$ cat config.mk
export PLATFORM = ihp-sg13g2
export DESIGN_NAME = issue_stage
export DESIGN_NICKNAME = d
export VERILOG_FILES = /design/src/rtl/issue_stage.sv
export SDC_FILE = /design/constraint.sdc
export NUM_CORES = 1
export LEC_CHECK = 0
export BUFFER_PORTS_ARGS = -buffer_cell sg13g2_buf_2
export CORE_MARGIN = 30
export CORE_UTILIZATION = 25
export DETAILED_ROUTE_END_ITERATION = 6
export PLACE_DENSITY_LB_ADDON = 0.05
export SLEW_MARGIN = 5
export SYNTH_ARGS = -nofsm -noshare
export SYNTH_HDL_FRONTEND = slang
export SYNTH_SLANG_ARGS = --single-unit
$ cat constraint.sdc
create_clock -name clk -period 16.9 [get_ports clk]
set_clock_uncertainty 0.05 [all_clocks]
set_input_delay 1.69 -clock clk [delete_from_list [all_inputs] [get_ports clk]]
set_output_delay 1.69 -clock clk [all_outputs]
set_load 0.03 [all_outputs]
$ cat src/rtl/issue_stage.sv
// Dual-issue pairing plus two-slot issue register between the instruction buffer and execute.
// Optional DIFFTEST_EN adds difftest payload registers and a running issue counter.
package issue_pkg;
    typedef enum logic [2:0] {OP_ALU, OP_MEM, OP_BR, OP_MUL, OP_DIV, OP_CSR, OP_MISC} optype_t;
    typedef enum logic [4:0] {
        OPC_NOP, OPC_ADD, OPC_SUB, OPC_AND, OPC_OR, OPC_LD_W, OPC_ST_W, OPC_BEQ, OPC_BNE,
        OPC_JIRL, OPC_MUL_W, OPC_DIV_W, OPC_CSRRD, OPC_CSRWR, OPC_ERTN, OPC_IDLE, OPC_IBAR,
        OPC_DBAR, OPC_SYSCALL
    } opcode_t;
    typedef enum logic [2:0] {BR_NONE, BR_COND, BR_JMP, BR_CALL, BR_RET} br_type_t;
    typedef enum logic [3:0] {EXC_NONE, EXC_SYS, EXC_BRK, EXC_INE, EXC_ADEF, EXC_PIF} excp_t;
    typedef logic [13:0] csr_addr_t;

    typedef struct packed {
        logic        commit;
        logic [31:0] inst;
        logic [31:0] wdata;
    } difftest_t;

    typedef struct packed {
        logic [31:0] pc;
        optype_t     optype;
        opcode_t     opcode;
        logic [4:0]  dest;
        logic [31:0] imm;
        logic        pred_br_taken;
        logic [31:0] pred_br_target;
        br_type_t    br_type;
        logic        br_condition;
        logic [31:0] br_target;
        logic        br_taken;
        logic        have_excp;
        excp_t       excp_type;
        csr_addr_t   csr_addr;
        logic        csr_wr;
        logic [4:0]  r1;
        logic [4:0]  r2;
        logic        src2_is_imm;
    } slot_t;

    function automatic logic is_load(input slot_t s);
        return (s.optype == OP_MEM) && (s.dest != 5'd0);
    endfunction

    function automatic logic reads_reg(input slot_t s, input logic [4:0] r);
        return (r != 5'd0) && ((s.r1 == r) || (!s.src2_is_imm && (s.r2 == r)));
    endfunction

    function automatic logic is_serial(input slot_t s);
        return (s.optype == OP_CSR) || s.have_excp ||
               (s.opcode inside {OPC_ERTN, OPC_IDLE, OPC_IBAR, OPC_DBAR});
    endfunction

    function automatic logic is_muldiv(input slot_t s);
        return (s.optype == OP_MUL) || (s.optype == OP_DIV);
    endfunction
endpackage

module issue_stage
    import issue_pkg::*;
(
    input  logic        clk,
    input  logic        reset,
    input  logic        flush,
    input  logic        i_a_valid,
    input  logic [31:0] i_a_pc,
    input  optype_t     i_a_optype,
    input  opcode_t     i_a_opcode,
    input  logic [4:0]  i_a_dest,
    input  logic [31:0] i_a_imm,
    input  logic        i_a_pred_br_taken,
    input  logic [31:0] i_a_pred_br_target,
    input  br_type_t    i_a_br_type,
    input  logic        i_a_br_condition,
    input  logic [31:0] i_a_br_target,
    input  logic        i_a_br_taken,
    input  logic        i_a_have_excp,
    input  excp_t       i_a_excp_type,
    input  csr_addr_t   i_a_csr_addr,
    input  logic        i_a_csr_wr,
    input  logic [4:0]  i_a_r1,
    input  logic [4:0]  i_a_r2,
    input  logic        i_a_src2_is_imm,
    input  logic        i_b_valid,
    input  logic [31:0] i_b_pc,
    input  optype_t     i_b_optype,
    input  opcode_t     i_b_opcode,
    input  logic [4:0]  i_b_dest,
    input  logic [31:0] i_b_imm,
    input  logic        i_b_pred_br_taken,
    input  logic [31:0] i_b_pred_br_target,
    input  br_type_t    i_b_br_type,
    input  logic        i_b_br_condition,
    input  logic [31:0] i_b_br_target,
    input  logic        i_b_br_taken,
    input  logic        i_b_have_excp,
    input  excp_t       i_b_excp_type,
    input  csr_addr_t   i_b_csr_addr,
    input  logic        i_b_csr_wr,
    input  logic [4:0]  i_b_r1,
    input  logic [4:0]  i_b_r2,
    input  logic        i_b_src2_is_imm,
    output logic [1:0]  o_size,
    input  logic        ex_allowin,
    input  logic        backend_empty,
`ifdef DIFFTEST_EN
    input  difftest_t   i_a_difftest,
    input  difftest_t   i_b_difftest,
    output difftest_t   o_a_difftest,
    output difftest_t   o_b_difftest,
    output logic [31:0] o_issue_cnt,
`endif
    output logic        o_a_valid,
    output logic [31:0] o_a_pc,
    output optype_t     o_a_optype,
    output opcode_t     o_a_opcode,
    output logic [4:0]  o_a_dest,
    output logic [31:0] o_a_imm,
    output logic        o_a_pred_br_taken,
    output logic [31:0] o_a_pred_br_target,
    output br_type_t    o_a_br_type,
    output logic        o_a_br_condition,
    output logic [31:0] o_a_br_target,
    output logic        o_a_br_taken,
    output logic        o_a_have_excp,
    output excp_t       o_a_excp_type,
    output csr_addr_t   o_a_csr_addr,
    output logic        o_a_csr_wr,
    output logic [4:0]  o_a_r1,
    output logic [4:0]  o_a_r2,
    output logic        o_a_src2_is_imm,
    output logic        o_b_valid,
    output logic [31:0] o_b_pc,
    output optype_t     o_b_optype,
    output opcode_t     o_b_opcode,
    output logic [4:0]  o_b_dest,
    output logic [31:0] o_b_imm,
    output logic        o_b_pred_br_taken,
    output logic [31:0] o_b_pred_br_target,
    output br_type_t    o_b_br_type,
    output logic        o_b_br_condition,
    output logic [31:0] o_b_br_target,
    output logic        o_b_br_taken,
    output logic        o_b_have_excp,
    output excp_t       o_b_excp_type,
    output csr_addr_t   o_b_csr_addr,
    output logic        o_b_csr_wr,
    output logic [4:0]  o_b_r1,
    output logic [4:0]  o_b_r2,
    output logic        o_b_src2_is_imm
);

    typedef enum logic {NORMAL, SERIAL} state_t;

    state_t state;
    slot_t  in_a, in_b, reg_a, reg_b;
    logic   a_vld, b_vld;
    logic   may_load, lu_a, lu_b, ser_a, ser_b, pair_ok, issue_a, issue_b;

    assign in_a = '{pc: i_a_pc, optype: i_a_optype, opcode: i_a_opcode, dest: i_a_dest,
                    imm: i_a_imm, pred_br_taken: i_a_pred_br_taken,
                    pred_br_target: i_a_pred_br_target, br_type: i_a_br_type,
                    br_condition: i_a_br_condition, br_target: i_a_br_target,
                    br_taken: i_a_br_taken, have_excp: i_a_have_excp,
                    excp_type: i_a_excp_type, csr_addr: i_a_csr_addr, csr_wr: i_a_csr_wr,
                    r1: i_a_r1, r2: i_a_r2, src2_is_imm: i_a_src2_is_imm};
    assign in_b = '{pc: i_b_pc, optype: i_b_optype, opcode: i_b_opcode, dest: i_b_dest,
                    imm: i_b_imm, pred_br_taken: i_b_pred_br_taken,
                    pred_br_target: i_b_pred_br_target, br_type: i_b_br_type,
                    br_condition: i_b_br_condition, br_target: i_b_br_target,
                    br_taken: i_b_br_taken, have_excp: i_b_have_excp,
                    excp_type: i_b_excp_type, csr_addr: i_b_csr_addr, csr_wr: i_b_csr_wr,
                    r1: i_b_r1, r2: i_b_r2, src2_is_imm: i_b_src2_is_imm};

    assign may_load = !a_vld || ex_allowin;

    // A load sitting in the issue register has no result to forward next cycle, so block its users.
    assign lu_a = (a_vld && is_load(reg_a) && reads_reg(in_a, reg_a.dest)) ||
                  (b_vld && is_load(reg_b) && reads_reg(in_a, reg_b.dest));
    assign lu_b = (a_vld && is_load(reg_a) && reads_reg(in_b, reg_a.dest)) ||
                  (b_vld && is_load(reg_b) && reads_reg(in_b, reg_b.dest));

    assign ser_a = is_serial(in_a);
    assign ser_b = is_serial(in_b);

    assign pair_ok = !ser_a && !ser_b && (in_a.optype != OP_BR) &&
                     !reads_reg(in_b, in_a.dest) &&
                     !((in_a.optype == OP_MEM) && (in_b.optype == OP_MEM)) &&
                     !(is_muldiv(in_a) && is_muldiv(in_b));

    assign issue_a = !reset && !flush && i_a_valid && may_load && (state == NORMAL) &&
                     !lu_a && (!ser_a || backend_empty);
    assign issue_b = issue_a && i_b_valid && !lu_b && pair_ok;
    assign o_size  = {1'b0, issue_a} + {1'b0, issue_b};

    always_ff @(posedge clk or posedge reset) begin
        if (reset) begin
            state <= NORMAL;
        end else if (flush) begin
            state <= NORMAL;
        end else begin
            case (state)
                NORMAL:  if (issue_a && ser_a) state <= SERIAL;
                SERIAL:  if (may_load && backend_empty) state <= NORMAL;
                default: state <= NORMAL;
            endcase
        end
    end

    always_ff @(posedge clk or posedge reset) begin
        if (reset) begin
            a_vld <= 1'b0;
            b_vld <= 1'b0;
            reg_a <= '0;
            reg_b <= '0;
        end else if (flush) begin
            a_vld <= 1'b0;
            b_vld <= 1'b0;
        end else if (may_load) begin
            a_vld <= issue_a;
            b_vld <= issue_b;
            reg_a <= in_a;
            reg_b <= in_b;
        end
    end

`ifdef DIFFTEST_EN
    always_ff @(posedge clk or posedge reset) begin
        if (reset) begin
            o_a_difftest <= '0;
            o_b_difftest <= '0;
            o_issue_cnt  <= 32'd0;
        end else begin
            o_issue_cnt <= o_issue_cnt + {30'd0, o_size};
            if (!flush && may_load) begin
                o_a_difftest <= i_a_difftest;
                o_b_difftest <= i_b_difftest;
            end
        end
    end
`endif

    assign o_a_valid          = a_vld;
    assign o_a_pc             = reg_a.pc;
    assign o_a_optype         = reg_a.optype;
    assign o_a_opcode         = reg_a.opcode;
    assign o_a_dest           = reg_a.dest;
    assign o_a_imm            = reg_a.imm;
    assign o_a_pred_br_taken  = reg_a.pred_br_taken;
    assign o_a_pred_br_target = reg_a.pred_br_target;
    assign o_a_br_type        = reg_a.br_type;
    assign o_a_br_condition   = reg_a.br_condition;
    assign o_a_br_target      = reg_a.br_target;
    assign o_a_br_taken       = reg_a.br_taken;
    assign o_a_have_excp      = reg_a.have_excp;
    assign o_a_excp_type      = reg_a.excp_type;
    assign o_a_csr_addr       = reg_a.csr_addr;
    assign o_a_csr_wr         = reg_a.csr_wr;
    assign o_a_r1             = reg_a.r1;
    assign o_a_r2             = reg_a.r2;
    assign o_a_src2_is_imm    = reg_a.src2_is_imm;

    assign o_b_valid          = b_vld;
    assign o_b_pc             = reg_b.pc;
    assign o_b_optype         = reg_b.optype;
    assign o_b_opcode         = reg_b.opcode;
    assign o_b_dest           = reg_b.dest;
    assign o_b_imm            = reg_b.imm;
    assign o_b_pred_br_taken  = reg_b.pred_br_taken;
    assign o_b_pred_br_target = reg_b.pred_br_target;
    assign o_b_br_type        = reg_b.br_type;
    assign o_b_br_condition   = reg_b.br_condition;
    assign o_b_br_target      = reg_b.br_target;
    assign o_b_br_taken       = reg_b.br_taken;
    assign o_b_have_excp      = reg_b.have_excp;
    assign o_b_excp_type      = reg_b.excp_type;
    assign o_b_csr_addr       = reg_b.csr_addr;
    assign o_b_csr_wr         = reg_b.csr_wr;
    assign o_b_r1             = reg_b.r1;
    assign o_b_r2             = reg_b.r2;
    assign o_b_src2_is_imm    = reg_b.src2_is_imm;

endmodule

==> summary.md, run 1 <==
| Metric | Value |
|---|---|
| Via density | 5.68 |
| Antenna violations before repair | 0 |
| Die width | 384 um |
| Slew headroom | 0.859 |
| Slew Limit Fails | 0 |
| Hold Path Origin | o_b_valid |
| Final wirelength | 91,300 um |
| Hpwl dp | 78,000 um |
| Finished Layout Cells | 1,748 |
| Yosys warnings | 1 |
| Post-Syn Area | 26,200 sq um |
| CP startpoint kind | input port |
| Layout net count | 2,109 |
| Fillers | 6,604 |
| GPL Wtd Cong | 0.622 |
| Syn-to-layout area delta | 36.3% |
| RSZ-0062 raised after global routing | no |
| DRC | 0 |
| Die footprint | 147,000 sq um |
| Post-synthesis mux area share | 0.248 |
| Clk slew on worst S/H paths | 0.02 ns |
| # Taps | 0 |
| Critical path buffers and inverters | 2 |
| Root Driver | buf_16 |
| GRT Total Usage | 0.0786 |
| WP data required | 15.16 ns |
| I/O Buffers | 722 |
| Metal2 wire length | 46,400 um |
| Metal3 WL | 44,500 um |
| Crit path launch | i_b_have_excp |
| Crit Reg-Reg Endpoint | o_a_pc[6] |
| Post-CTS Resized | 0 |
| Power Density | 66.6 nW/um^2 |
| CP Data Arrival Time | 2.91 ns |
| Netlist cell types | 31 |
| Register area share after synthesis | 0.672 |
| Worst stage delay on the critical path | 0.27 ns |
| Syn Inst Count | 901 |
| CP cell instances | buf_2, nand2b_1, a21oi_1, nand4_1, a221oi_1, nand4_1, and2_1, buf_2 |
| Leading register cell type out of synthesis | dfrbpq_1 |
| Compound-cell area share of the yosys netlist | 0.00727 |
| Simple-gate share of the synthesized area | 0.0247 |
| CTS sink cnt | 359 |
| Delay-heaviest family, CP | simple AND/OR/NAND/NOR gates |
| Crit path depth | 8 |
| CTS Hold Bufs | 0 |
| Syn avg cell area | 29.0 sq um |
| Die height | 384 um |
| DP Cell Count | 1,690 |
| Clock latency on the worst-skew pair | 0.29 ns |
| Syn Nets | 1,264 |
| Num ports | 723 |
| CP Capture Point | o_size[0] |
| Yosys reg bits | 359 |
| Combinational family with the most area after synthesis | multiplexers |
| Slew @ Worst Pin | 0.355 ns |
| CTS tree | done |
| R2R cell count | 9 |
| Total number of vias | 9,927 |
| CTS Buf Count | 54 |
| R2r setup slk | 14.66 ns |
| Drt initial violations | 303 |
| # diodes | 0 |
| Peak Freq | 215 MHz |
| Share of cells above drive strength 1 | 0.453 |
| Status | completed |
| XOR/XNOR Fraction of Synth Area | 0.0277 |
| Drt wl/cell | 52.3 um |
| Crit Path Class | in2out |
| CP endpoint kind | output pin |
| Metal4 Routed Length | 395 um |
| LEAKAGE | 4510 nW |
| First-pass GRT wire length | 120,000 um |
| Hold Crit Class | reg2reg |
| Pre-antenna DRT Iters | 4 |
| Row count | 85 |
| Reg-to-reg startpoint | o_a_valid |
| Worst-path fanout max | 2 |
| Minimum clock period | 4.65 ns |
| Postcts setup bufs | 0 |
| Setup WS post-layout | 12.25 ns |
| Max-fanout violation count | 0 |
| Setup TNS | 0 ns |
| Max VDD drop | 0.000762 V |
| Core Region | 104,000 sq um |
| Crit path max-delay cell type | a221oi_1 |
| Endpoints failing setup | 0 |
| Largest net degree at the start of global routing | 9 |
| Vias in the first global route | 11,700 |
| Initial Util | 0.252 |
| Routed Antenna Nets | 0 |
| DP Worst Slack | 12.16 ns |
| H-tree depth | 3 |
| Final Hold Viols | 0 |
| CTS Buffer Depth | 3 |
| Final Cycle Share | 0.275 |
| Max-cap violations | 0 |
| GR Overflow Total | 0 |
[layer usage]
metal	track usage	share of wire	vias to the layer above
Metal1	-	-	5168
Metal2	0.179	0.51	4724
Metal3	0.138	0.49	35
Metal4	0	0.0043	0
Metal5	0	0	-
[layout make-up]
class	count	area, sq um	area share
Clock buffer	57	2590	0.0725
Sequential cell	359	17600	0.493
Timing Repair Buffer	839	7400	0.207
Inverter	5	27.2	0.000763
Clock inverter	1	5.44	0.000153
Multi-Input combinational cell	487	8060	0.226
[power breakdown]
part	total (W)	internal, W	switching, W
combinational	0.000334	0.000141	0.000192
clock	0.000759	0.000490	0.000264
sequential	0.00128	0.00124	0.0000381
[cells in the mapped netlist, types with 6 or more instances]
| cell | number | area, sq um |
|---|---|---|
| mux2_1 | 356 | 6460 |
| xor2_1 | 36 | 523 |
| buf_4 | 7 | 102 |
| nor4_2 | 6 | 131 |
| xnor2_1 | 14 | 203 |
| buf_2 | 42 | 381 |
| dfrbpq_1 | 359 | 17600 |
| nor3_1 | 8 | 72.6 |
| nor2_1 | 10 | 72.6 |
| nor2b_1 | 9 | 81.6 |
[stage by stage]
stage	total power [W]	utilization	cell area (sq um)	hold WS, ns
final	0.00237	0.344	35700	0.251
after detailed placement	0.00163	0.319	33100	0.254
after CTS	0.00239	0.344	35700	0.262
after floorplan	0.00149	-	26200	0.307
after global routing	0.00244	0.344	35700	0.270
after global placement	0.00163	0.319	33100	0.244
[sequential cells by signal, indices dropped and copies added, names as in the netlist, 32 cells and up]
name,flops
o_b_imm,32
o_a_pc,32
o_b_br_target,32
o_a_pred_br_target,32
o_a_imm,32
o_b_pred_br_target,32
o_a_br_target,32
o_b_pc,32
[placed cells by master, fill, tap and decap left out, types with 2 or more instances in the layout]
master	synthesis	routed
nor4_2	6	6
nand2_1	4	4
xnor2_1	14	14
nor2b_1	9	9
nand2b_1	2	2
mux2_1	356	356
a22oi_1	5	5
xor2_1	36	36
inv_1	5	6
mux2_2	2	2
o21ai_1	4	4
nor3_1	8	8
buf_2	42	722
a21oi_1	5	5
buf_16	0	57
and2_1	3	3
nor2b_2	3	3
dfrbpq_1	359	359
a21o_1	2	2
nand3_1	3	3
nor4_1	3	3
nand4_1	5	5
nor2_1	10	10
buf_1	1	117
[kinds of logic (layout without fill, tap and decap cells)]
| family | count (synthesis) | count (layout) |
|---|---|---|
| DFF | 359 | 359 |
| buffers and inverters | 55 | 902 |
| muxes | 358 | 358 |
| xor gates and xnor gates | 50 | 50 |
| and+or+nand+nor | 61 | 61 |
| AOI/OAI and AO/OA | 18 | 18 |
[worst min-delay path by stage]
stage / end / slack [ns] / cells after the start
after global routing: o_b_pc[15] / 0.27 / 1
after CTS: o_b_valid / 0.26 / 2
after global placement: o_b_valid / 0.24 / 2
after detailed placement: o_b_valid / 0.25 / 2
final: o_b_valid / 0.25 / 2
after floorplan: o_b_valid / 0.31 / 2
[worst min-delay path, delay by kind of cell, from the launching register on]
family	cells	cell delay, ns
and+or+nand+nor	1	0.04
DFF	1	0.19
AOI/OAI and AO/OA	1	0.04
Power figures use the tool's default switching activity.
==> run 2: changes to the inputs <==
--- a/config.mk
+++ b/config.mk
@@ -5,6 +5,7 @@
 export SDC_FILE = /design/constraint.sdc
 export NUM_CORES = 1
 export LEC_CHECK = 0
+export ABC_AREA = 1
 export BUFFER_PORTS_ARGS = -buffer_cell sg13g2_buf_2
 export CORE_MARGIN = 30
 export CORE_UTILIZATION = 25
==> constraint.sdc (replaced) <==
create_clock -name clk -period 3.96 [get_ports clk]
set_clock_uncertainty 0.05 [all_clocks]
set_input_delay 0.396 -clock clk [delete_from_list [all_inputs] [get_ports clk]]
set_output_delay 0.396 -clock clk [all_outputs]
set_load 0.03 [all_outputs]
==> run 2 against run 1 <==
Combinational power rose to 4.3 times the previous value; clock power rose to 4.2 times the previous value; non-clock buffer count rose by 3; first-iteration DRC count rose by 17%; design area rose by 0.54%; clock-buffer cell count did not move; utilization fell by 0.52 points; via count rose by 4.4%; global-route usage fell by 0.24 points; worst hold slack got worse by 0.026 ns; largest cell class unchanged; largest power group unchanged.
==> summary.md, run 2 <==
| Metric | Value |
|---|---|
| CP cell instances | buf_2, inv_2, nand2_2, nand2_2, buf_1, buf_1, buf_1, buf_1, buf_1, mux2_1 (was buf_2, nand2b_1, a21oi_1, nand4_1, a221oi_1, nand4_1, and2_1, buf_2) |
| Final wirelength | 90,400 um (was 91,300 um) |
| Slew headroom | 0.886 (was 0.859) |
| Final Core Density | 0.338 (was 0.344) |
| # diodes | 0 (unchanged) |
| Setup TNS | 0 ns (unchanged) |
| Yosys warnings | 1 (unchanged) |
| Max-fanout violation count | 0 (unchanged) |
| Largest net degree at the start of global routing | 9 (unchanged) |
| Delay-heaviest family, CP | buffers and inverters (was simple AND/OR/NAND/NOR gates) |
| Top cells by area, synth | dfrbpq_1 66%, mux2_1 22%, nand2_1 1.7% (was dfrbpq_1 67%, mux2_1 25%, xor2_1 2.0%) |
| WP data required | 4.08 ns (was 15.16 ns) |
| Syn avg cell area | 26.8 sq um (was 29.0 sq um) |
| Vias in the first global route | 12,100 (was 11,700) |
| Power after layout | 0.0101 W (was 0.00237 W) |
| Final Hold Viols | 0 (unchanged) |
| Initial Util | 0.251 (was 0.252) |
| Worst-path fanout max | 8 (was 2) |
| Hold Crit Class | in2reg (was reg2reg) |
| CTS tree | done (unchanged) |
| Commonest cells after routing, fill and taps aside | 722 x buf_2, 359 x dfrbpq_1, 329 x mux2_1, 120 x buf_1, 61 x nand2_1 (was 722 x buf_2, 359 x dfrbpq_1, 356 x mux2_1, 117 x buf_1, 57 x buf_16) |
| Minimum clock period | 1.96 ns |
| Most common cell after layout, fill and taps aside | buf_2 (unchanged) |
| Post-CTS Resized | 0 (unchanged) |
| Postcts setup bufs | 0 (unchanged) |
| Final Cycle Share | 0.494 |
| First-pass GRT wire length | 119,000 um (was 120,000 um) |
| Crit Path Class | in2reg (was in2out) |
| Core Region | 106,000 sq um (was 104,000 sq um) |
| RSZ-0062 raised after global routing | no (unchanged) |
| CTS Hold Bufs | 0 (unchanged) |
| CTS Buffer Depth | 3 (unchanged) |
| Root Driver | buf_16 (unchanged) |
| Drt initial violations | 356 (was 303) |
| Num ports | 723 (unchanged) |
| CP startpoint kind | input port (unchanged) |
| Yosys reg bits | 359 (unchanged) |
| Slew @ Worst Pin | 0.285 ns (was 0.355 ns) |
| Hpwl dp | 77,400 um (was 78,000 um) |
| Power Density | 282 nW/um^2 (was 66.6 nW/um^2) |
| Post-route design area | 35,900 sq um (was 35,700 sq um) |
| H-tree depth | 3 (unchanged) |
| Post-DP Area | 33,300 sq um (was 33,100 sq um) |
| Routed Antenna Nets | 0 (unchanged) |
| Antenna violations before repair | 0 (unchanged) |
| CTS sink cnt | 359 (unchanged) |
| Hold Slack | 0.225 ns (was 0.251 ns) |
| Top cell type's share of synthesized area | 0.661 (was 0.672) |
| Slew Limit Fails | 0 (unchanged) |
| GRT Total Usage | 0.0762 (was 0.0786) |
| GPL Wtd Cong | 0.639 (was 0.622) |
| Clk slew on worst S/H paths | 0.03 ns (was 0.02 ns) |
| CP Data Arrival Time | 2.07 ns (was 2.91 ns) |
| Pre-antenna DRT Iters | 4 (unchanged) |
| Die height | 386 um (was 384 um) |
| Top cell by count, worst path | buf_1 |
| Cell with the most instances after synthesis | dfrbpq_1 (unchanged) |
| Synth cell count leaders | 359 x dfrbpq_1, 329 x mux2_1, 61 x nand2_1, 32 x o21ai_1, 29 x nor2_1 (was 359 x dfrbpq_1, 356 x mux2_1, 42 x buf_2, 36 x xor2_1, 14 x xnor2_1) |
| Crit path max-delay cell type | buf_1 (was a221oi_1) |
| LEAKAGE | 4630 nW (was 4510 nW) |
| CP endpoint kind | register (was output pin) |
| Max-cap violations | 0 (unchanged) |
| Layout net count | 2,200 (was 2,109) |
| DRC | 0 (unchanged) |
| Syn Nets | 1,356 (was 1,264) |
| Share of cells above drive strength 1 | 0.437 (was 0.453) |
| Register area share after synthesis | 0.661 (was 0.672) |
| Max VDD drop | 0.00472 V (was 0.000762 V) |
| Netlist cell types | 24 (was 31) |
| Drt wl/cell | 49.1 um (was 52.3 um) |
| Via density | 5.64 (was 5.68) |
| Die footprint | 149,000 sq um (was 147,000 sq um) |
| Leading register cell type out of synthesis | dfrbpq_1 (unchanged) |
| GR Overflow Total | 0 (unchanged) |
| CTS Buf Count | 54 (unchanged) |
| Row count | 86 (was 85) |
| Peak Freq | 511 MHz |
| I/O Buffers | 722 (unchanged) |
| Status | completed (unchanged) |
| Die width | 386 um (was 384 um) |
| Endpoints failing setup | 0 (unchanged) |
| Clock latency on the worst-skew pair | 0.29 ns (about the same) |
| Worst stage delay on the critical path | 0.26 ns (was 0.27 ns) |
| Post-Syn Area | 26,600 sq um (was 26,200 sq um) |
| Syn-to-layout area delta | 34.8% (was 36.3%) |
| Synth area leader | dfrbpq_1 (unchanged) |
| # Taps | 0 (unchanged) |
| Syn Inst Count | 993 (was 901) |
| Critical path buffers and inverters | 7 (was 2) |
| Total number of vias | 10,400 (was 9,927) |
[run 2: changes by cell type after synthesis, moves of 6 or more]
| cell | delta |
|---|---|
| nor4_2 | -6 |
| buf_2 | -16 |
| inv_2 | +8 |
| nand2_1 | +57 |
| buf_4 | +8 |
| a21oi_1 | +6 |
| nand2_2 | +6 |
| xor2_1 | -13 |
| mux2_1 | -27 |
| o21ai_1 | +28 |
| nor2_1 | +19 |
| buf_8 | +13 |
| inv_1 | +19 |
| nand3_1 | +11 |
[run 2: path summary, 6_finish.rpt]
check                      slack, ns                     end  depth (start not counted)       startpoint
max                             2.00  o_a_pred_br_target[13]                         10       ex_allowin
min                             0.23                   state                          2            flush
max reg2reg                     2.01  o_a_pred_br_target[13]                          8        o_a_valid
min reg2reg                     0.24         o_a_src2_is_imm                          2  o_a_src2_is_imm
max in group asynchronous       2.23       o_a_br_target[17]                          8            reset
min in group asynchronous       0.41         o_b_csr_addr[7]                          3            reset
[run 2: metal layers]
layer | routed length (um) | up-vias | global-route usage
Metal3 | 46300 | 36 | 0.141
Metal5 | 0 | - | 0
Metal4 | 388 | 0 | 0
Metal1 | - | 5395 | -
Metal2 | 43600 | 4935 | 0.166
[run 2: stage by stage]
stage                     std cells  setup WS, ns
after global placement         1781          1.68
after CTS                      1839          1.96
final                          1839          2.00
after floorplan                 993          1.04
after detailed placement       1781          1.65
after global routing           1839          1.81
[run 2: area by class of cell]
type	count	area (sq um)
Clock inverter	1	5.44
Multi-Input combinational cell	546	8050
Inverter	34	216
Clock buffer	57	2590
Sequential cell	359	17600
Timing Repair Buffer	842	7420
Fill cell	6792	70100
[run 2: power by group]
part,internal (W),total (W),switching [W]
logic,0.000590,0.00142,0.000833
clock network,0.00209,0.00322,0.00112
registers,0.00531,0.00547,0.000163
[run 2: kinds of logic (layout without fill, tap and decap cells)]
group                     Yosys count  after routing  synth area share
AOI/OAI and AO/OA                  45             45            0.0158
muxes                             329            329             0.224
DFF                               359            359             0.661
xor gates and xnor gates           39             39            0.0213
and+or+nand+nor                   133            133            0.0410
buffers and inverters              88            934            0.0365
==> run 3: changes to the inputs <==
==> constraint.sdc (replaced) <==
create_clock -name clk -period 1.9 [get_ports clk]
set_clock_uncertainty 0.05 [all_clocks]
set_input_delay 0.19 -clock clk [delete_from_list [all_inputs] [get_ports clk]]
set_output_delay 0.19 -clock clk [all_outputs]
set_load 0.03 [all_outputs]
==> run 3 against run 2 <==
Combinational power up 140%; design area up 14%; register-to-register slack worse by 1.5 ns; first-iteration DRC count up 26%; cell count up 17%; via count up 11%; critical endpoint is now o_size[1]; critical path type is now in2out.
==> summary.md, run 3 (synthesized netlist as in run 2, its figures left out) <==
| Metric | Value |
|---|---|
| Slew headroom | 0.892 (was 0.886) |
| Crit Path Class | in2out (was in2reg) |
| Final Core Density | 0.387 (was 0.338) |
| CTS Buf Count | 54 (unchanged) |
| Most common cell after layout, fill and taps aside | buf_2 (unchanged) |
| Clock latency on the worst-skew pair | 0.28 ns (was 0.29 ns) |
| Core Region | 106,000 sq um (unchanged) |
| CTS Buffer Depth | 3 (unchanged) |
| Final Cycle Share | 0.935 |
| Routed Antenna Nets | 0 (unchanged) |
| Crit Reg-Reg Endpoint | o_a_imm[30] (was o_a_pred_br_target[13]) |
| GRT Total Usage | 0.0771 (was 0.0762) |
| Drt wl/cell | 42.4 um (was 49.1 um) |
| Power Density | 523 nW/um^2 (was 282 nW/um^2) |
| CP endpoint kind | output pin (was register) |
| Syn-to-layout area delta | 54.1% (was 34.8%) |
| CP Data Arrival Time | 1.54 ns (was 2.07 ns) |
| Reg-to-reg startpoint | o_a_valid (unchanged) |
| CP startpoint kind | input port (unchanged) |
| # diodes | 0 (unchanged) |
| Status | completed (unchanged) |
| CP Capture Point | o_size[1] (was o_a_pred_br_target[13]) |
| Commonest cells after routing, fill and taps aside | 730 x buf_2, 359 x dfrbpq_1, 329 x mux2_1, 302 x dlygate4sd3_1, 123 x buf_1 (was 722 x buf_2, 359 x dfrbpq_1, 329 x mux2_1, 120 x buf_1, 61 x nand2_1) |
| R2r setup slk | 0.50 ns (was 2.01 ns) |
| Max-fanout violation count | 0 (unchanged) |
| WP data required | 1.66 ns (was 4.08 ns) |
| Die footprint | 149,000 sq um (unchanged) |
| First-pass GRT wire length | 123,000 um (was 119,000 um) |
| Via density | 5.35 (was 5.64) |
| Max VDD drop | 0.00792 V (was 0.00472 V) |
| Peak Freq | 563 MHz |
| Final wirelength | 91,400 um (was 90,400 um) |
| Drt initial violations | 450 (was 356) |
| Layout net count | 2,517 (was 2,200) |
| CTS sink cnt | 359 (unchanged) |
| GPL Wtd Cong | 0.620 (was 0.639) |
| Share of cells above drive strength 1 | 0.378 (was 0.437) |
| Slew @ Worst Pin | 0.270 ns (was 0.285 ns) |
| Setup TNS | 0 ns (unchanged) |
| Power after layout | 0.0214 W (was 0.0101 W) |
| Hold depth | 2 (unchanged) |
| Pre-antenna DRT Iters | 4 (unchanged) |
| H-tree depth | 3 (unchanged) |
| DR top layer | Metal5 (was Metal4) |
| DRC | 0 (unchanged) |
| Post-CTS Resized | 0 (unchanged) |
| Fillers | 6,390 (was 6,792) |
| Slew Limit Fails | 0 (unchanged) |
| Crit path launch | i_a_opcode[3] (was ex_allowin) |
| Row count | 86 (unchanged) |
| Vias in the first global route | 13,400 (was 12,100) |
| GR Overflow Total | 0 (unchanged) |
| I/O Buffers | 722 (unchanged) |
| LEAKAGE | 4440 nW (was 4630 nW) |
| DP Cell Count | 1,796 (was 1,781) |
| Hold Crit Class | in2reg (unchanged) |
| DP Worst Slack | 0.377 ns (was 1.65 ns) |
| Worst-path fanout max | 3 (was 8) |
| Die height | 386 um (unchanged) |
| Metal3 WL | 45,600 um (was 46,300 um) |
| Root Driver | buf_16 (unchanged) |
| Clk slew on worst S/H paths | 0.02 ns (was 0.03 ns) |
| RSZ-0062 raised after global routing | no (unchanged) |
| CTS tree | done (unchanged) |
| Initial Util | 0.251 (unchanged) |
| # Taps | 0 (unchanged) |
| R2R cell count | 6 (was 8) |
| Finished Layout Cells | 2,156 (was 1,839) |
| Hpwl dp | 76,000 um (was 77,400 um) |
| Final Hold Viols | 0 (unchanged) |
| Postcts setup bufs | 0 (unchanged) |
| Metal4 Routed Length | 716 um (was 388 um) |
| Total number of vias | 11,500 (was 10,400) |
| Largest net degree at the start of global routing | 9 (unchanged) |
| Setup WS post-layout | 0.123 ns (was 2.00 ns) |
| Endpoints failing setup | 0 (unchanged) |
| Max-cap violations | 0 (unchanged) |
| Metal2 wire length | 44,700 um (was 43,600 um) |
| Die width | 386 um (unchanged) |
| Num ports | 723 (unchanged) |
| Antenna violations before repair | 0 (unchanged) |
| Minimum clock period | 1.78 ns |
-- run 3: changes by cell type in the layout (fill, tap and decap cells not counted) --
cell           before  now
dlygate4sd3_1       0  302
buf_2             722  730
buf_8               0    4
buf_1             120  123
inv_4               3    2
inv_8               0    1
-- run 3: critical path: stages --
cell and delay, ns:
dlygate4sd3_1 0.38, buf_2 0.09, inv_1 0.04, nand2_1 0.03
nor2_1 0.04, nor2_2 0.06, nand2_2 0.07, nand3b_1 0.11
nor2_1 0.10, nand2_1 0.08, nor2_2 0.08, nand2b_2 0.07
inv_2 0.06, buf_2 0.13
-- run 3: how the worst min path moves through the flow --
stage	end	slack, ns	from
finish	o_a_imm[23]	0.06	i_a_imm[23]
global route	o_b_br_target[14]	0.0004	i_b_br_target[14]
CTS	o_b_br_target[14]	0.0004	i_b_br_target[14]
detailed placement	o_b_opcode[1]	0.24	o_b_opcode[1]
global placement	o_a_opcode[3]	0.23	o_a_opcode[3]
floorplan	state	0.19	flush
-- run 3: power by group --
group / internal [W] / total [W] / switching (W)
registers: 0.0111 / 0.0114 / 0.000317
logic: 0.00158 / 0.00340 / 0.00182
clock network: 0.00436 / 0.00667 / 0.00230
total: 0.0170 / 0.0214 / 0.00444
-- run 3: metal layers --
layer,GRT usage,up-vias
Metal1,-,6038
Metal2,0.169,5418
Metal3,0.140,65
Metal4,0.000423,8
Metal5,0.00114,-
-- run 3: cell type report --
cell class	instances	area [sq um]	share of cell area
clock buffer	57	2590	0.0631
timing repair buffer	1159	12500	0.306
inverter	34	223	0.00544
multi-input combinational	546	8050	0.196
sequential	359	17600	0.429
clock inverter	1	5.44	0.000133
-- run 3: through the flow --
| step | hold WS (ns) | cell area [sq um] |
|---|---|---|
| CTS | 0.000371 | 41000 |
| global route | 0.000378 | 41000 |
| global placement | 0.230 | 33500 |
| detailed placement | 0.237 | 33500 |
| floorplan | 0.193 | 26600 |
| finish | 0.0558 | 41000 |
-- run 3: timing repair --
item | CTS | global route
endpoints found under the setup margin | 0 | 0
endpoints found under the hold margin | 303 | 0
hold buffers | 302 | 0
